Note: the PDK is modified. The flow below ran on IHP SG13G2 with a modified .lib file, in which the cells' delays, pin capacitances and power were randomly rescaled. The results are therefore not those of the original IHP SG13G2. The other PDK files (.lef, .gds, wire RC) are unchanged.

$ cat src/rtl/pet_state_controller.sv
// Game-state sequencer for the pet core. It divides clk into game ticks, ages the
// food and joy stats, and steps the ALIVE/EATING/PLAYING/SICK/DEAD machine.
module pet_state_controller #(
  parameter int TICK_DIV   = 1000,
  parameter int MAX_STAT   = 15,
  parameter int STAT_W     = 4,
  parameter int ACT_TICKS  = 4,
  parameter int SICK_LIMIT = 8
) (
  input  logic              clk,
  input  logic              rst_n,
  input  logic              ena,
  input  logic              feed_btn,
  input  logic              play_btn,
  output logic [STAT_W-1:0] food,
  output logic [STAT_W-1:0] joy,
  output logic [2:0]        state,
  output logic              busy,
  output logic              tick
);

  localparam int DIV_W  = $clog2(TICK_DIV);
  localparam int ACT_W  = $clog2(ACT_TICKS + 1);
  localparam int SICK_W = $clog2(SICK_LIMIT + 1);
  localparam logic [STAT_W-1:0] MAX_S = MAX_STAT[STAT_W-1:0];
  localparam logic [STAT_W:0]   MAX_X = MAX_STAT[STAT_W:0];

  typedef enum logic [2:0] {
    ALIVE   = 3'd0,
    EATING  = 3'd1,
    PLAYING = 3'd2,
    SICK    = 3'd3,
    DEAD    = 3'd4
  } state_t;

  state_t             st_q, st_n;
  logic [DIV_W-1:0]   div_q, div_n;
  logic [ACT_W-1:0]   act_q, act_n;
  logic [SICK_W-1:0]  sick_q, sick_n;
  logic [STAT_W-1:0]  food_q, food_n, joy_q, joy_n;
  logic               parity_q, parity_n;
  logic               feed_q, play_q;
  logic               tick_now, fe, pe, busy_n;
  logic [STAT_W-1:0]  food_dec, joy_dec, food_inc, joy_inc;
  logic [STAT_W:0]    food_sum, joy_sum;

  assign tick_now = ena && (div_q == DIV_W'(TICK_DIV - 1));
  assign fe       = ena & feed_btn & ~feed_q;
  assign pe       = ena & play_btn & ~play_q;

  // Saturating stat arithmetic; sums use one extra bit so the clamp sees overflow.
  assign food_dec = (food_q == '0) ? '0 : food_q - STAT_W'(1);
  assign joy_dec  = (joy_q == '0) ? '0 : joy_q - STAT_W'(1);
  assign food_sum = {1'b0, food_q} + (STAT_W+1)'(2);
  assign joy_sum  = {1'b0, joy_q} + (STAT_W+1)'(2);
  assign food_inc = (food_sum > MAX_X) ? MAX_S : food_sum[STAT_W-1:0];
  assign joy_inc  = (joy_sum > MAX_X) ? MAX_S : joy_sum[STAT_W-1:0];

  always_comb begin
    st_n     = st_q;
    act_n    = act_q;
    sick_n   = sick_q;
    food_n   = food_q;
    joy_n    = joy_q;
    parity_n = parity_q;
    div_n    = div_q;
    if (ena) div_n = tick_now ? '0 : div_q + DIV_W'(1);
    case (st_q)
      ALIVE: begin
        if (tick_now) begin
          food_n   = food_dec;
          parity_n = ~parity_q;
          if (parity_q) joy_n = joy_dec;
        end
        if (fe) begin
          st_n  = EATING;
          act_n = ACT_W'(ACT_TICKS);
        end else if (pe) begin
          st_n  = PLAYING;
          act_n = ACT_W'(ACT_TICKS);
        end else if (tick_now && (food_n == '0 || joy_n == '0)) begin
          st_n   = SICK;
          sick_n = '0;
        end
      end
      EATING: begin
        if (tick_now) begin
          food_n = food_inc;
          act_n  = act_q - ACT_W'(1);
          if (act_q == ACT_W'(1)) st_n = ALIVE;
        end
      end
      PLAYING: begin
        if (tick_now) begin
          joy_n  = joy_inc;
          food_n = food_dec;
          act_n  = act_q - ACT_W'(1);
          if (act_q == ACT_W'(1)) st_n = ALIVE;
        end
      end
      SICK: begin
        if (tick_now) begin
          sick_n = sick_q + SICK_W'(1);
          if (sick_q == SICK_W'(SICK_LIMIT - 1)) st_n = DEAD;
        end
        // Feeding rescues the pet even on the tick that would kill it.
        if (fe) begin
          st_n  = EATING;
          act_n = ACT_W'(ACT_TICKS);
        end
      end
      DEAD:    ;
      default: st_n = ALIVE;
    endcase
    busy_n = (st_n == EATING) || (st_n == PLAYING);
  end

  always_ff @(posedge clk or negedge rst_n) begin
    if (!rst_n) begin
      st_q     <= ALIVE;
      div_q    <= '0;
      act_q    <= '0;
      sick_q   <= '0;
      food_q   <= MAX_S;
      joy_q    <= MAX_S;
      parity_q <= 1'b0;
      feed_q   <= 1'b0;
      play_q   <= 1'b0;
      busy     <= 1'b0;
      tick     <= 1'b0;
    end else begin
      st_q     <= st_n;
      div_q    <= div_n;
      act_q    <= act_n;
      sick_q   <= sick_n;
      food_q   <= food_n;
      joy_q    <= joy_n;
      parity_q <= parity_n;
      feed_q   <= feed_btn;
      play_q   <= play_btn;
      busy     <= busy_n;
      tick     <= tick_now;
    end
  end

  assign food  = food_q;
  assign joy   = joy_q;
  assign state = st_q;

endmodule
$ cat config.mk
export PLATFORM = ihp-sg13g2
export DESIGN_NAME = pet_state_controller
export DESIGN_NICKNAME = d
export VERILOG_FILES = /design/src/rtl/pet_state_controller.sv
export SDC_FILE = /design/constraint.sdc
export NUM_CORES = 1
export LEC_CHECK = 0
export BUFFER_PORTS_ARGS = -buffer_cell sg13g2_buf_2
export CORE_ASPECT_RATIO = 0.6
export CORE_UTILIZATION = 25
export DETAILED_ROUTE_END_ITERATION = 8
export LIB_FILES = /design/modified/sg13g2_stdcell_typ_1p20V_25C.lib
export PLACE_DENSITY = 0.36
export SLEW_MARGIN = 40
export SYNTH_ARGS = -nofsm -noshare
export SYNTH_HDL_FRONTEND = slang
export SYNTH_SLANG_ARGS = --single-unit
export TNS_END_PERCENT = 10
$ cat constraint.sdc
create_clock -name clk -period 2 [get_ports clk]
set_clock_uncertainty 0.1 [all_clocks]
set_input_delay 0.3 -clock clk [delete_from_list [all_inputs] [get_ports clk]]
set_output_delay 0.3 -clock clk [all_outputs]
set_load 0.05 [all_outputs]
$ cat ihp-sg13g2_excerpts/config.mk
# Some lines of ihp-sg13g2/config.mk
# A value set with ?= is a default, which the design's own settings replace.
export DONT_USE_CELLS += \
sg13g2_lgcp_1 \
sg13g2_sighold \
sg13g2_slgcp_1 \
sg13g2_dfrbp_2
export MIN_ROUTING_LAYER    ?= Metal2
export MAX_ROUTING_LAYER    ?= Metal5
$ cat ihp-sg13g2_excerpts/tech.lef
# Some lines of ihp-sg13g2/lef/sg13g2_tech.lef
LAYER Metal1
  TYPE ROUTING ;
  DIRECTION HORIZONTAL ;
  PITCH 0.42 ;
  WIDTH 0.16 ;
END Metal1
LAYER Metal2
  TYPE ROUTING ;
  DIRECTION VERTICAL ;
  PITCH 0.48 ;
  WIDTH 0.20 ;
END Metal2
LAYER Metal3
  TYPE ROUTING ;
  DIRECTION HORIZONTAL ;
  PITCH 0.42 ;
  WIDTH 0.20 ;
END Metal3
LAYER Metal4
  TYPE ROUTING ;
  DIRECTION VERTICAL ;
  PITCH 0.48 ;
  WIDTH 0.20 ;
END Metal4
LAYER Metal5
  TYPE ROUTING ;
  DIRECTION HORIZONTAL ;
  PITCH 0.42 ;
  WIDTH 0.20 ;
END Metal5
# Some lines of ihp-sg13g2/lef/sg13g2_stdcell.lef
SITE CoreSite
  CLASS CORE ;
  SIZE 0.48 BY 3.78 ;
END CoreSite
$ cat ihp-sg13g2_excerpts/setRC.tcl
# Some lines of ihp-sg13g2/setRC.tcl
# Resistance in kohm and capacitance in pF, per um of wire. Final timing uses extracted values instead.
set_layer_rc -layer Metal2 -resistance 2.53519E-03 -capacitance 1.69121E-04
set_layer_rc -layer Metal3 -resistance 1.54329E-03 -capacitance 1.82832E-04
set_layer_rc -layer Metal4 -resistance 6.31424E-04 -capacitance 1.66454E-04
set_layer_rc -layer Metal5 -resistance 6.84051E-04 -capacitance 8.57431E-05
set_wire_rc -signal -resistance 2.07259E-03 -capacitance 1.73072E-04
set_wire_rc -clock -resistance 2.48603E-03 -capacitance 1.44812E-04
$ cat ihp-sg13g2_excerpts/modified/cells.lib
/* Modified .lib (not the original IHP SG13G2 values) */
/* Excerpt of the modified library that the flow read. It holds, for a selection of cell families,
   the type with the most total area after synthesis of run 1. Some cells of the worst setup path
   after synthesis of run 1 are included. Delay tables are given for some arcs of that path, cut to
   the rows and columns near its slews and loads. Further tables are examples, with their first few
   index points only. Everything else is left out. */
/* /design/modified/sg13g2_stdcell_typ_1p20V_25C.lib (modified) */
library (sg13g2_stdcell_typ_1p20V_25C) {
  delay_model : table_lookup;
  capacitive_load_unit (1,pf);
  leakage_power_unit : "1pW";
  time_unit : "1ns";
  voltage_unit : "1V";
  input_threshold_pct_fall : 50;
  input_threshold_pct_rise : 50;
  nom_voltage : 1.2;
  output_threshold_pct_fall : 50;
  output_threshold_pct_rise : 50;
  slew_lower_threshold_pct_fall : 20;
  slew_lower_threshold_pct_rise : 20;
  slew_upper_threshold_pct_fall : 80;
  slew_upper_threshold_pct_rise : 80;
  power_lut_template (POWER_7x7ds1) {
    variable_1 : input_transition_time;
    variable_2 : total_output_net_capacitance;
  }
  lu_table_template (TIMING_DELAY_7x7ds1) {
    variable_1 : input_net_transition;
    variable_2 : total_output_net_capacitance;
  }
  power_lut_template (passive_POWER_7x1ds1) {
    variable_1 : input_transition_time;
  }
  cell (sg13g2_a21oi_1) {
    area : 9.072;
    cell_leakage_power : 105.319;
    pin (Y) {
      direction : "output";
      function : "!((A1*A2)+B1)";
      timing () {
        related_pin : "A1";
        timing_sense : negative_unate;
        timing_type : combinational;
        cell_rise (TIMING_DELAY_7x7ds1) {
          index_1 ("0.0186, 0.0966, 0.174");
          index_2 ("0.001, 0.0234");
          values ( \
            "0.0661434, 0.251971", \
            "0.102433, 0.297738", \
            "0.122299, 0.336217" \
          );
        }
      }
    }
    pin (A1) {
      direction : "input";
      capacitance : 0.00265225;
      rise_capacitance : 0.00262761;
      fall_capacitance : 0.00267689;
    }
    pin (A2) {
      direction : "input";
      capacitance : 0.00268355;
      rise_capacitance : 0.00272432;
      fall_capacitance : 0.00264278;
    }
    pin (B1) {
      direction : "input";
      capacitance : 0.0025329;
      rise_capacitance : 0.00259494;
      fall_capacitance : 0.00247086;
    }
  }
  cell (sg13g2_and2_1) {
    area : 9.072;
    cell_leakage_power : 176.141;
    pin (X) {
      direction : "output";
      function : "(A*B)";
      timing () {
        related_pin : "A";
        timing_sense : positive_unate;
        timing_type : combinational;
        cell_rise (TIMING_DELAY_7x7ds1) {
          index_1 ("0.0186, 0.0966, 0.174");
          index_2 ("0.001, 0.0234");
          values ( \
            "0.0623196, 0.126977", \
            "0.092578, 0.15815", \
            "0.112434, 0.178783" \
          );
        }
      }
    }
    pin (A) {
      direction : "input";
      capacitance : 0.00183064;
      rise_capacitance : 0.00183195;
      fall_capacitance : 0.00182933;
    }
    pin (B) {
      direction : "input";
      capacitance : 0.00182601;
      rise_capacitance : 0.00186444;
      fall_capacitance : 0.00178757;
    }
  }
  cell (sg13g2_buf_1) {
    area : 7.2576;
    cell_leakage_power : 125.761;
    pin (X) {
      direction : "output";
      function : "A";
      timing () {
        related_pin : "A";
        timing_sense : positive_unate;
        timing_type : combinational;
        cell_rise (TIMING_DELAY_7x7ds1) {
          index_1 ("0.3294, 0.6408");
          index_2 ("0.0234, 0.039");
          values ( \
            "0.251353, 0.305271", \
            "0.30877, 0.362225" \
          );
        }
      }
    }
    pin (A) {
      direction : "input";
      capacitance : 0.00210495;
      rise_capacitance : 0.00213224;
      fall_capacitance : 0.00207767;
    }
  }
  cell (sg13g2_dfrbpq_1) {
    area : 48.9888;
    cell_leakage_power : 811.72;
    pin (Q) {
      direction : "output";
      function : "IQ";
      timing () {
        related_pin : "CLK";
        timing_sense : non_unate;
        timing_type : rising_edge;
        cell_rise (TIMING_DELAY_7x7ds1) {
          index_1 ("0.0186, 0.0966");
          index_2 ("0.039, 0.0648, 0.108");
          values ( \
            "0.43439, 0.552257, 0.748306", \
            "0.49714, 0.614419, 0.810598" \
          );
        }
      }
    }
    pin (CLK) {
      direction : "input";
      capacitance : 0.00224344;
      rise_capacitance : 0.00240517;
      fall_capacitance : 0.00205475;
      internal_power () {
        rise_power (passive_POWER_7x1ds1) {
          index_1 ("0.0186, 0.0966");
          values ( \
            "0.0143608, 0.0138587" \
          );
        }
      }
    }
    pin (D) {
      direction : "input";
      capacitance : 0.00114989;
      rise_capacitance : 0.00114172;
      fall_capacitance : 0.00115807;
    }
    pin (RESET_B) {
      direction : "input";
      capacitance : 0.00412019;
      rise_capacitance : 0.00412824;
      fall_capacitance : 0.00411349;
    }
    ff (IQ,IQN) {
      clear : "RESET_B'";
      clocked_on : "CLK";
      next_state : "D";
    }
  }
  cell (sg13g2_inv_1) {
    area : 5.4432;
    cell_leakage_power : 68.0435;
    pin (Y) {
      direction : "output";
      function : "!(A)";
      timing () {
        related_pin : "A";
        timing_sense : negative_unate;
        timing_type : combinational;
        cell_rise (TIMING_DELAY_7x7ds1) {
          index_1 ("0.0186, 0.0966, 0.174");
          index_2 ("0.001, 0.0234, 0.039");
          values ( \
            "0.0205647, 0.0848969, 0.128137", \
            "0.0398334, 0.127379, 0.172342", \
            "0.0494593, 0.16103, 0.211237" \
          );
        }
      }
    }
    pin (A) {
      direction : "input";
      capacitance : 0.00255203;
      rise_capacitance : 0.00259809;
      fall_capacitance : 0.00250598;
    }
  }
  cell (sg13g2_mux2_1) {
    area : 18.144;
    cell_leakage_power : 273.436;
    pin (X) {
      direction : "output";
      function : "(!S*A0)+(S*A1)";
      timing () {
        related_pin : "A0";
        timing_sense : positive_unate;
        timing_type : combinational;
        cell_rise (TIMING_DELAY_7x7ds1) {
          index_1 ("0.0186, 0.0966");
          index_2 ("0.001, 0.0234, 0.039");
          values ( \
            "0.122865, 0.232691, 0.301725", \
            "0.178094, 0.288438, 0.357622" \
          );
        }
      }
    }
    pin (A0) {
      direction : "input";
      capacitance : 0.00247469;
      rise_capacitance : 0.00251248;
      fall_capacitance : 0.00243689;
    }
    pin (A1) {
      direction : "input";
      capacitance : 0.0025673;
      rise_capacitance : 0.00260494;
      fall_capacitance : 0.00252966;
    }
    pin (S) {
      direction : "input";
      capacitance : 0.00449478;
      rise_capacitance : 0.00453597;
      fall_capacitance : 0.00445359;
    }
  }
  cell (sg13g2_nand2_1) {
    area : 7.2576;
    pin (Y) {
      direction : "output";
      function : "!(A*B)";
      timing () {
        related_pin : "A";
        timing_sense : negative_unate;
        timing_type : combinational;
        cell_fall (TIMING_DELAY_7x7ds1) {
          index_1 ("0.0186, 0.0966, 0.174, 0.3294");
          index_2 ("0.001, 0.0234");
          values ( \
            "0.042209, 0.173799", \
            "0.0741037, 0.231839", \
            "0.0920818, 0.281677", \
            "0.116668, 0.360017" \
          );
        }
      }
      timing () {
        related_pin : "B";
        timing_sense : negative_unate;
        timing_type : combinational;
        cell_fall (TIMING_DELAY_7x7ds1) {
          index_1 ("0.0186, 0.0966, 0.174, 0.3294");
          index_2 ("0.001, 0.0234");
          values ( \
            "0.0490853, 0.179445", \
            "0.0835722, 0.231084", \
            "0.10356, 0.274903", \
            "0.129266, 0.34662" \
          );
        }
      }
    }
    pin (A) {
      direction : "input";
      capacitance : 0.00225103;
      rise_capacitance : 0.00228356;
      fall_capacitance : 0.00221849;
    }
    pin (B) {
      direction : "input";
      capacitance : 0.00232293;
      rise_capacitance : 0.0024149;
      fall_capacitance : 0.00223096;
    }
  }
  cell (sg13g2_nand3_1) {
    area : 9.072;
    cell_leakage_power : 105.494;
    pin (Y) {
      direction : "output";
      function : "!(A*B*C)";
      timing () {
        related_pin : "C";
        timing_sense : negative_unate;
        timing_type : combinational;
        cell_rise (TIMING_DELAY_7x7ds1) {
          index_1 ("0.0966, 0.174");
          index_2 ("0.001, 0.0234, 0.039");
          values ( \
            "0.086455, 0.195429, 0.257663", \
            "0.110992, 0.245277, 0.313608" \
          );
        }
        cell_fall (TIMING_DELAY_7x7ds1) {
          index_1 ("0.0966, 0.174");
          index_2 ("0.001, 0.0234, 0.039");
          values ( \
            "0.11605, 0.313268, 0.444067", \
            "0.139845, 0.350256, 0.482779" \
          );
        }
      }
      internal_power () {
        related_pin : "C";
        rise_power (POWER_7x7ds1) {
          index_1 ("0.0186, 0.0966");
          index_2 ("0.001, 0.0234, 0.039");
          values ( \
            "0.0044239, 0.00444632, 0.0043718", \
            "0.00402454, 0.00424563, 0.00423472" \
          );
        }
      }
    }
    pin (A) {
      direction : "input";
      capacitance : 0.00224622;
      rise_capacitance : 0.00227428;
      fall_capacitance : 0.00221816;
    }
    pin (B) {
      direction : "input";
      capacitance : 0.0023474;
      rise_capacitance : 0.00242963;
      fall_capacitance : 0.00226517;
    }
    pin (C) {
      direction : "input";
      capacitance : 0.00232375;
      rise_capacitance : 0.0024182;
      fall_capacitance : 0.00222931;
    }
  }
  cell (sg13g2_nor2_1) {
    area : 7.2576;
    cell_leakage_power : 125.214;
    pin (Y) {
      direction : "output";
      function : "!(A+B)";
      timing () {
        related_pin : "B";
        timing_sense : negative_unate;
        timing_type : combinational;
        cell_rise (TIMING_DELAY_7x7ds1) {
          index_1 ("0.0186, 0.0966");
          index_2 ("0.001, 0.0234");
          values ( \
            "0.0336715, 0.15949", \
            "0.0554024, 0.193029" \
          );
        }
      }
    }
    pin (A) {
      direction : "input";
      capacitance : 0.0022501;
      rise_capacitance : 0.00222901;
      fall_capacitance : 0.00227119;
    }
    pin (B) {
      direction : "input";
      capacitance : 0.0021601;
      rise_capacitance : 0.00221465;
      fall_capacitance : 0.00210555;
    }
  }
  cell (sg13g2_o21ai_1) {
    area : 9.072;
    cell_leakage_power : 130.439;
    pin (Y) {
      direction : "output";
      function : "!((A1+A2)*B1)";
      timing () {
        related_pin : "A1";
        timing_sense : negative_unate;
        timing_type : combinational;
        cell_rise (TIMING_DELAY_7x7ds1) {
          index_1 ("0.0186, 0.0966, 0.174");
          index_2 ("0.001, 0.0234");
          values ( \
            "0.100262, 0.33544", \
            "0.143022, 0.384048", \
            "0.170826, 0.425647" \
          );
        }
      }
      internal_power () {
        related_pin : "B1";
        rise_power (POWER_7x7ds1) {
          index_1 ("0.0186, 0.0966, 0.174");
          index_2 ("0.001, 0.0234");
          values ( \
            "0.00260647, 0.00339688", \
            "0.00237043, 0.00303362", \
            "0.00259863, 0.00281099" \
          );
        }
      }
    }
    pin (A1) {
      direction : "input";
      capacitance : 0.00333783;
      rise_capacitance : 0.00342954;
      fall_capacitance : 0.00324613;
    }
    pin (A2) {
      direction : "input";
      capacitance : 0.00330719;
      rise_capacitance : 0.00349226;
      fall_capacitance : 0.00312212;
    }
    pin (B1) {
      direction : "input";
      capacitance : 0.00317753;
      rise_capacitance : 0.00326662;
      fall_capacitance : 0.00308844;
    }
  }
  cell (sg13g2_or2_1) {
    area : 9.072;
    cell_leakage_power : 99.9586;
    pin (X) {
      direction : "output";
      function : "(A+B)";
      timing () {
        related_pin : "A";
        timing_sense : positive_unate;
        timing_type : combinational;
        cell_rise (TIMING_DELAY_7x7ds1) {
          index_1 ("0.0186, 0.0966, 0.174");
          index_2 ("0.001, 0.0234, 0.039");
          values ( \
            "0.062567, 0.135799, 0.184009", \
            "0.103819, 0.177631, 0.225901", \
            "0.130422, 0.205199, 0.253423" \
          );
        }
      }
    }
    pin (A) {
      direction : "input";
      capacitance : 0.00185156;
      rise_capacitance : 0.00184448;
      fall_capacitance : 0.00185864;
    }
    pin (B) {
      direction : "input";
      capacitance : 0.00172284;
      rise_capacitance : 0.00176172;
      fall_capacitance : 0.00168395;
    }
  }
  cell (sg13g2_xnor2_1) {
    area : 14.5152;
    cell_leakage_power : 251.249;
    pin (Y) {
      direction : "output";
      function : "!(A^B)";
      timing () {
        related_pin : "A";
        timing_sense : non_unate;
        timing_type : combinational;
        cell_rise (TIMING_DELAY_7x7ds1) {
          index_1 ("0.0186, 0.0966");
          index_2 ("0.001, 0.0234, 0.039");
          values ( \
            "0.0723468, 0.247932, 0.367542", \
            "0.108977, 0.290715, 0.410809" \
          );
        }
      }
    }
    pin (A) {
      direction : "input";
      capacitance : 0.00567801;
      rise_capacitance : 0.00571153;
      fall_capacitance : 0.00564449;
    }
    pin (B) {
      direction : "input";
      capacitance : 0.00513919;
      rise_capacitance : 0.00516071;
      fall_capacitance : 0.00511768;
    }
  }
}
(results with the modified .lib)
# ---- Cells and area after synthesis of run 1, for the excerpt's cell types
# cell_type count total_area_um2
set synth_cell_usage {}
lappend synth_cell_usage {dfrbpq_1 33 1616.6}
lappend synth_cell_usage {o21ai_1 23 208.7}
lappend synth_cell_usage {nand3_1 19 172.4}
lappend synth_cell_usage {nand2_1 20 145.2}
lappend synth_cell_usage {nor2_1 19 137.9}
lappend synth_cell_usage {inv_1 16 87.1}
lappend synth_cell_usage {xnor2_1 6 87.1}
lappend synth_cell_usage {a21oi_1 9 81.6}
lappend synth_cell_usage {or2_1 5 45.4}
lappend synth_cell_usage {buf_1 6 43.5}
lappend synth_cell_usage {and2_1 4 36.3}
lappend synth_cell_usage {mux2_1 1 18.1}
lappend synth_cell_usage {{other types (17)} 57 645.7}
lappend synth_cell_usage {{all cells} 218 3325.6}

# ---- Slew, load and delay along the worst setup path after synthesis of run 1
# OpenSTA, ideal clock, no wires.
dict set report synth_launch {
  path_kind {reg-to-reg}
  launch_clock_arrival_ns 0.0000
}
# cell_type pins edges input_transition_ns load_cap_pF arc_delay_ns
set synth_arcs {}
lappend synth_arcs {dfrbpq_1 CLK->Q rise->rise 0.0000 0.0641 0.5342}
lappend synth_arcs {buf_1 A->X rise->rise 0.4366 0.0249 0.2762}
lappend synth_arcs {nand2_1 A->Y rise->fall 0.1404 0.0044 0.1106}
lappend synth_arcs {nor2_1 B->Y fall->rise 0.0819 0.0154 0.1382}
lappend synth_arcs {nand2_1 B->Y rise->fall 0.1414 0.0170 0.2105}
lappend synth_arcs {nand3_1 C->Y fall->rise 0.1638 0.0024 0.1160}
lappend synth_arcs {nand3_1 C->Y rise->fall 0.0986 0.0012 0.1181}
dict set report synth_capture {
  arrival_ns 1.5037
  t_required_ns 1.6849
  slack_ns 0.1812
}

(results with the modified .lib)
==> metrics, run 1 <==
die area 22900 um^2; cell taking the most area after synthesis dfrbpq_1; Critical R2R Capture busy$_DFF_PN0_; fin cells 273; Slew @ Worst Pin 0.288 ns; Final period util 93.3%; sequential share of the synthesized area 48.6%; Slew headroom 88.5%; final net count 273; PortBufs 17; Antenna diodes 0; P_sw 490 uW; final instance area 3940 um^2; fin. max-slew vios 0; Mapped Cells 218; top cells by area, synth dfrbpq_1, o21ai_1, nand3_1; max-cap viol count 0; crit path from div_q[7]$_DFFE_PN0P_; status completed; DPL Wire Length 5480 um; GR Overflow Total 0; CP arrival 1.78 ns; Placement Setup Slack -0.00167 ns; cell-internal power 1950 uW; library cells used by synthesis 29; Core Area 12900 um^2; Vias 1716; Sw Ratio 20.1%; min Tclk post-route 1.87 ns; Die W 184 um; wire length per cell 26.0 um; Crit path required time 1.91 ns; CTS tree built; Top Ports 18; first-pass GRT wire length 10900 um; worst-skew pair later-pin latency 0.22 ns; Worst R2R Setup Slack 0.13 ns; clock tree buffer depth 2; FF-to-FF path depth 7; synth warn 1; min-delay worst type input port to register; endpoints failing setup 0; GRT Overall Usage 4.36%; CP Max Fanout 8; Cell Area, Placed 3630 um^2; Setup Crit Path Kind register to register; peak supply drop 5.43 mV; Num CTS Buffers 9; Seq cells post-synth 33; cts hold-fix bufs 0; Critical R2R Launch div_q[7]$_DFFE_PN0P_; largest net degree at the start of global routing 9; Tap Count 0; Min Hold Slack 0.119 ns; initial antenna violation count 0; nature of the critical path endpoint register; Routed Wire Length 7100 um; clock power share 24.2%; synthesized area per cell 15.3 um^2; root buffer selected by CTS buf_8; Achievable Freq 536 MHz; combinational group share of total power 20.5%; Setup crit start kind register; Hold Fails Final Rpt 0; H-tree Lvls 3; hold path start play_btn; CTS Sinks 33; slack of the critical path 0.134 ns; vias in the first global route 1785; Flop pwr share 55.4%; share of layout cells above drive strength 1 16.1%; max-fanout violation count 0; hold path depth 1; PwrDens 620 nW/um^2; drt via density 6.29; Die Ht 124 um; Synth Cell Area 3330 um^2; Area Overhead vs Synth 18.4%; Syn Nets 223; CTS clk-pin slew, worst paths 0.03 ns; 1st-pass router iterations 4; post-synth top area share 48.6%; Static Leak 0.767 uW; Iteration-0 DRC Markers 57; Initial Utilization 25.8%; Inst Count DP 256; number of remaining DRC errors 0; row cnt 23; GPL Wtd Cong 0.464; antenna-violating nets left 0; WHS Endpoint play_q$_DFF_PN0_
-- flip-flops by register name, summed over array words and instances (netlist names) --
name	count
act_q	3
play_q	1
joy	4
sick_q	4
busy	1
food	4
parity_q	1
feed_q	1
state	3
div_q	10
tick	1
-- cell usage after synthesis (all sizes together) --
library cell,count
or4,1
inv,17
nand2,20
a21oi,9
a21o,5
and3,2
or2,5
nor2b,2
and2,4
nor3,10
nand3b,4
xnor2,6
mux2,1
nor2,19
o21ai,23
nand4,7
nand2b,6
nand3,19
and4,2
nor4,1
xor2,4
dfrbpq,33
or3,2
a221oi,3
buf,8
a22oi,5
-- worst max-delay path, stage by stage, from the launching register on --
cell and delay [ns]:
dfrbpq_2 0.33, nand4_1 0.19, buf_2 0.16, or4_1 0.23, buf_4 0.14, o21ai_1 0.15, a21oi_1 0.16, a21o_1 0.19
-- routing by layer --
layer / GRT usage (%) / share of wire (%) / wire (um)
Metal4: 0 / 0.83 / 59
Metal3: 8.79 / 56 / 3980
Metal2: 8.52 / 43 / 3060
Metal5: 0 / 0 / 0
-- layout make-up --
class,count,area (um^2)
fill,890,8960
sequential,33,1620
multi-input combinational,160,1560
timing repair buffer,47,386
clock buffer,16,276
inverter,17,94.3
-- cell usage in the layout (no fill, tap or decap) --
cell type and instances:
a221oi_1 3, nor3_2 1, and3_1 2, xnor2_1 6, nand3b_1 4, dfrbpq_1 30, or2_1 5, nor2b_1 2
nand2b_1 6, inv_1 16, and2_1 4, nor4_1 1, and4_1 2, buf_1 25, buf_2 28, nand3_1 19
nand4_1 7, or3_1 2, a21oi_1 9, dfrbpq_2 3, a21o_1 5, inv_2 1, nand2_2 1, buf_4 1
xor2_1 4, nor2_1 19, buf_8 9, mux2_1 1, a22oi_1 5, or4_1 1, nand2_1 19, nor3_1 9
o21ai_1 23
-- power groups by stage --
stage / Sequential, uW / Combinational (uW) / Clock [uW]
floorplan: 1400 / 321 / 0
global placement: 1370 / 509 / 0
detailed placement: 1360 / 501 / 0
CTS: 1350 / 504 / 609
global route: 1360 / 546 / 638
finish: 1350 / 500 / 590
-- how the worst max path moves through the flow --
stage / cells after the start / slack, ns / endpoint
2_1_floorplan: 6 / 0.18 / sick_q[2]$_DFFE_PN0P_
5_1_grt: 6 / -0.007 / busy$_DFF_PN0_
6_report: 7 / 0.13 / busy$_DFF_PN0_
3_5_place_dp: 7 / -0.002 / busy$_DFF_PN0_
4_1_cts: 8 / 0.07 / act_q[2]$_DFFE_PN0P_
3_3_place_gp: 6 / 0.02 / busy$_DFF_PN0_
-- through the flow --
step	power, uW	utilization [%]	TNS [ns]
2_1_floorplan	1720	-	0
3_3_place_gp	1880	28.1	0
3_5_place_dp	1860	28.1	-0.00258
4_1_cts	2460	30.3	0
5_1_grt	2540	30.5	-0.0132
6_report	2440	30.5	0
-- cell families after synthesis --
family,Yosys count,share of synthesized area [%]
flops,33,48.6
mux,1,0.546
compound gates,45,13.6
buf+inv,25,4.86
simple gates,104,28.0
xor+xnor,10,4.36
-- timing repair --
action | 4_1_cts | 5_1_grt
gates cloned | 0 | 0
resized for setup | 0 | 8
pin swaps | 1 | 2
setup endpoints to repair | 2 | 15
setup buffers | 1 | 0
hold endpoints to repair | 0 | 0
(Power assumes the default switching activity.)
==> run 2: changes to the inputs <==
SETUP_SLACK_MARGIN = 0.2   (was not set)
(results with the modified .lib)
==> run 2 against run 1 <==
- critical path depth unchanged
- non-clock buffer count increased by 4
- largest cell class unchanged
- clock-buffer cell count unchanged
- sequential power about the same
==> metrics, run 2 (synthesized netlist as in run 1, its figures left out) <==
fin. max-slew vios 0 (unchanged); 1st-pass router iterations 2 (-2); number of flip-flops in the largest register 10 (unchanged); Num CTS Buffers 9 (unchanged); hold path depth 1 (unchanged); GRT Overall Usage 4.48% (+0.12 points); PortBufs 17 (unchanged); Hold Fails Final Rpt 0 (unchanged); Iteration-0 DRC Markers 46 (-19%); GR Overflow Total 0 (unchanged); root buffer selected by CTS buf_8; final net count 277 (+1.5%); DPL Wire Length 5440 um (-0.74%); row cnt 23 (unchanged); antenna-violating nets left 0 (unchanged); Top Ports 18 (unchanged); max-cap viol count 0 (unchanged); CP arrival 1.77 ns (about the same); Die W 184 um (unchanged); Tap Count 0 (unchanged); first-pass GRT wire length 11300 um (+3.8%); most frequent cells in the layout dfrbpq_1, buf_2, buf_1, o21ai_1; Crit path required time 1.91 ns (about the same); hold path start play_btn; Reg with most FFs div_q; max layer used Metal4; H-tree Lvls 3 (unchanged); Inst Count DP 257 (+0.39%); peak supply drop 5.89 mV (+8.5%); min Tclk post-route 1.85 ns (-0.0116 ns); wire length per cell 25.7 um (-1.1%); nature of the critical path endpoint register; Multi-input gate area 1560 um^2 (+0.35%); share of layout cells above drive strength 1 17.7% (+1.6 points); GPL Wtd Cong 0.465 (+0.22%); DRT Metal2 WL 3380 um (+11%); Static Leak 0.761 uW (-0.74%); slack of the critical path 0.145 ns (+0.0116 ns); Critical R2R Launch div_q[8]$_DFFE_PN0P_; Achievable Freq 539 MHz (+0.62%); drt via density 6.10 (-2.9%); largest net degree at the start of global routing 9 (unchanged); CP Max Fanout 7 (-1); endpoints failing setup 0 (unchanged); PwrDens 611 nW/um^2 (-1.5%); fill cell count 883 (-0.79%); worst-skew pair later-pin latency 0.22 ns (about the same); Seq. cell area 1620 um^2 (+0.11%); Slew @ Worst Pin 0.258 ns (-0.0294 ns); FF-to-FF path depth 7 (unchanged); die area 22900 um^2 (unchanged); Antenna diodes 0 (unchanged); Placement Setup Slack 0.0106 ns (+0.0123 ns); fin cells 277 (+1.5%); min-delay worst type input port to register; vias in the first global route 1831 (+2.6%); Core Area 12900 um^2 (unchanged); Slew headroom 89.7% (+1.2 points); Die Ht 124 um (unchanged); Area Overhead vs Synth 20.8%; Min Hold Slack 0.112 ns (-0.00618 ns); Initial Utilization 25.8% (unchanged); Setup crit start kind register; Vias 1691 (-1.5%); cts hold-fix bufs 0 (unchanged); Setup Crit Path Kind register to register; clock tree buffer depth 2 (unchanged); crit path from div_q[8]$_DFFE_PN0P_; number of remaining DRC errors 0 (unchanged); Final period util 92.7% (-0.58 points); RSZ-0062 raised after global routing true; max-fanout violation count 0 (unchanged); Metal3 WL post-DR 3720 um (-6.6%); CTS Sinks 33 (unchanged); CTS tree built; initial antenna violation count 0 (unchanged); Routed Wire Length 7120 um (+0.34%); CTS clk-pin slew, worst paths 0.03 ns (about the same); Final TNS setup 0 ns (unchanged); DR WL Metal4 24 um (-59%); status completed
==> run 2: cell count changes in the layout (fill, tap and decap cells not counted), sizes merged <==
| cell | change |
|---|---|
| buf | +4 |
==> run 2: routing by layer <==
metal	track usage, %	up-vias
Metal5	0	-
Metal3	8.50	10
Metal1	-	901
Metal2	9.44	780
Metal4	0	0
==> run 2: timing repair <==
item                       4_1_cts  5_1_grt
setup buffers                    0        4
setup endpoints to repair       16       21
pin swaps                        5        7
gates resized for setup          5        9
==> run 2: critical path, cell delays in order, from the launching register on <==
cell	delay (ns)
dfrbpq_2	0.32
nand4_1	0.17
buf_2	0.15
or4_1	0.26
buf_8	0.14
o21ai_1	0.16
a21oi_2	0.15
a21o_1	0.20
==> run 2: path summary, 6_finish.rpt <==
| path | to | slack [ns] |
|---|---|---|
| worst max-delay path | busy$_DFF_PN0_ | 0.15 |
| worst min-delay path | play_q$_DFF_PN0_ | 0.11 |
| worst max register to register | busy$_DFF_PN0_ | 0.15 |
| worst min register to register | div_q[4]$_DFFE_PN0P_ | 0.37 |
| max in group asynchronous | feed_q$_DFF_PN0_ | 1.10 |
| min in group asynchronous | food[3]$_DFFE_PN1P_ | 0.54 |
==> run 2: final cells by class <==
| cell class | instances | share of cell area (%) |
|---|---|---|
| multi-input combinational | 160 | 38.9 |
| inverter | 17 | 2.35 |
| timing repair buffer | 51 | 11.4 |
| sequential | 33 | 40.4 |
| clock buffer | 16 | 6.87 |
==> run 2: through the flow <==
step / cell area [um^2] / total power, uW / utilization, %
final: 4020 / 2450 / 31.2
after global routing: 4020 / 2570 / 31.2
after CTS: 3940 / 2460 / 30.5
after detailed placement: 3640 / 1860 / 28.2
after global placement: 3640 / 1870 / 28.2
after floorplan: 3330 / 1720 / -
==> run 2: where the power goes <==
| part | switching [uW] | internal (uW) |
|---|---|---|
| Combinational | 262 | 248 |
| Clock | 188 | 403 |
| Sequential | 46.8 | 1310 |
==> run 3: changes to the inputs <==
REMOVE_ABC_BUFFERS = 1   (was not set)
(results with the modified .lib)
==> run 3 against run 2 <==
- power fell by 0.42%
- global-route usage is 0.20 points lower
- wire length fell by 3.8%
- cell count did not move
- final area is 1.0% lower
- sequential power barely moved
- hold slack improved by 0.0079 ns
- first-iteration DRC count up 11%
- sequential cell count unchanged
- critical path depth is 1 lower
- critical endpoint is now food[1]$_DFFE_PN1P_
- largest cell class unchanged
==> metrics, run 3 (synthesized netlist as in run 1, its figures left out) <==
status completed; Die W 184 um (unchanged); largest net degree at the start of global routing 9 (unchanged); RSZ-0062 raised after global routing true; GRT Overall Usage 4.27% (-0.20 points); GR Overflow Total 0 (unchanged); drt via density 6.11 (+0.12%); final net count 277 (unchanged); Num CTS Buffers 9 (unchanged); nature of the critical path endpoint register; Critical R2R Launch div_q[2]$_DFFE_PN0P_; cts hold-fix bufs 0 (unchanged); CTS Sinks 33 (unchanged); Final TNS setup 0 ns (unchanged); Tot Pwr 2440 uW (-0.42%); CP endpoint food[1]$_DFFE_PN1P_; wire length per cell 24.8 um (-3.8%); slowest stage cell, crit path dfrbpq_2; endpoints failing setup 0 (unchanged); CP arrival 1.60 ns (-0.17 ns); CP Max Fanout 8 (+1); Slew headroom 85.9% (-3.8 points); 1st-pass router iterations 4 (+2); antenna-violating nets left 0 (unchanged); Initial Utilization 25.8% (unchanged); FF-to-FF path depth 6 (-1); Area Overhead vs Synth 19.5%; most frequent cells in the layout dfrbpq_1, buf_2, buf_1, o21ai_1; clock power share 24.2% (about the same); Critical R2R Capture food[1]$_DFFE_PN1P_; H-tree Lvls 3 (unchanged); CTS clk-pin slew, worst paths 0.03 ns (about the same); Antenna diodes 0 (unchanged); PortBufs 17 (unchanged); Sw Ratio 20.0% (-0.26 points); min Tclk post-route 1.73 ns (-0.124 ns); number of flip-flops in the largest register 10 (unchanged); fin. max-slew vios 0 (unchanged); Static Leak 0.765 uW (+0.48%); Routed Wire Length 6860 um (-3.8%); critical-path cell list nand4_1 > or4_1 > buf_4 > buf_2 > a21o_1 > a221oi_1; root buffer selected by CTS buf_8; row cnt 23 (unchanged); combinational group share of total power 20.6% (-0.2 points); slowest stage delay, CP 0.31 ns (about the same); DRT Metal2 WL 3150 um (-6.8%); peak supply drop 5.18 mV (-12%); stages on the worst setup path 6 (-1); crit-path leading delay family simple AND/OR/NAND/NOR gates; Core Area 12900 um^2 (unchanged); Metal3 WL post-DR 3650 um (-1.8%); CTS tree built; Achievable Freq 578 MHz (+7.1%); vias in the first global route 1782 (-2.7%); Hold Fails Final Rpt 0 (unchanged); crit path from div_q[2]$_DFFE_PN0P_; Setup Crit Path Kind register to register; clock tree buffer depth 2 (unchanged); Flop pwr share 55.2% (about the same); Worst R2R Setup Slack 0.27 ns (+0.12 ns); initial antenna violation count 0 (unchanged); max-cap viol count 0 (unchanged); Iteration-0 DRC Markers 51 (+11%); die area 22900 um^2 (unchanged); DPL Wire Length 5190 um (-4.6%); first-pass GRT wire length 10900 um (-4.1%); cell-internal power 1960 uW (about the same); Final period util 86.6% (-6.2 points); Tap Count 0 (unchanged); PwrDens 615 nW/um^2 (+0.63%); worst-skew pair later-pin latency 0.22 ns (about the same); P_sw 488 uW (-1.7%); Die Ht 124 um (unchanged); Top Ports 18 (unchanged); Vias 1693 (+0.12%); CP Buf/Inv Count 2 (unchanged); Reg with most FFs div_q; Setup crit start kind register; GPL Wtd Cong 0.464 (-0.34%); number of remaining DRC errors 0 (unchanged); share of layout cells above drive strength 1 17.0% (-0.72 points); max-fanout violation count 0 (unchanged); min-delay worst type input port to register; Slew @ Worst Pin 0.353 ns (+0.0947 ns); DR WL Metal4 52 um (+120%); Crit path required time 1.87 ns (-0.04 ns)
run 3: layout make-up:
| cell class | instances | area, um^2 |
|---|---|---|
| fillers | 880 | 8920 |
| flip-flops and latches | 33 | 1620 |
| multi-input cells | 160 | 1560 |
| repair buffers | 51 | 417 |
| clock buffers | 16 | 276 |
| inverters | 17 | 94.3 |
run 3: how the worst min path moves through the flow:
stage,startpoint,to,slack (ns),depth (start not counted)
CTS,feed_btn,feed_q$_DFF_PN0_,0.11,1
finish,play_btn,play_q$_DFF_PN0_,0.12,1
detailed placement,feed_btn,feed_q$_DFF_PN0_,0.35,1
global route,feed_btn,feed_q$_DFF_PN0_,0.10,1
floorplan,feed_btn,feed_q$_DFF_PN0_,0.25,0
global placement,feed_btn,feed_q$_DFF_PN0_,0.35,1
run 3: repair_timing:
action	in CTS	in global routing
resized for setup	3	9
setup buffers	2	2
setup endpoints to repair	12	18
pin swaps	1	9
run 3: routing by layer:
metal | share of wire, % | GRT usage (%) | vias to the layer above
Metal5 | 0 | 0 | -
Metal4 | 0.76 | 0 | 0
Metal3 | 53 | 8.42 | 17
Metal2 | 46 | 8.61 | 775
Metal1 | - | - | 901
run 3: power groups by stage:
stage,registers [uW],logic (uW),clock network [uW]
floorplan,1410,296,0
global placement,1360,496,0
detailed placement,1360,495,0
CTS,1350,500,605
global route,1360,554,634
finish,1350,503,592
run 3: per-stage QoR:
step	hold WS [ns]	setup WS (ns)	area [um^2]	util (%)	instances
floorplan	0.253	0.142	3260	-	210
global placement	0.351	0.0671	3630	28.2	257
detailed placement	0.350	0.0286	3630	28.2	257
CTS	0.107	0.196	3940	30.5	275
global route	0.102	0.0925	3980	30.8	277
finish	0.120	0.269	3980	30.8	277
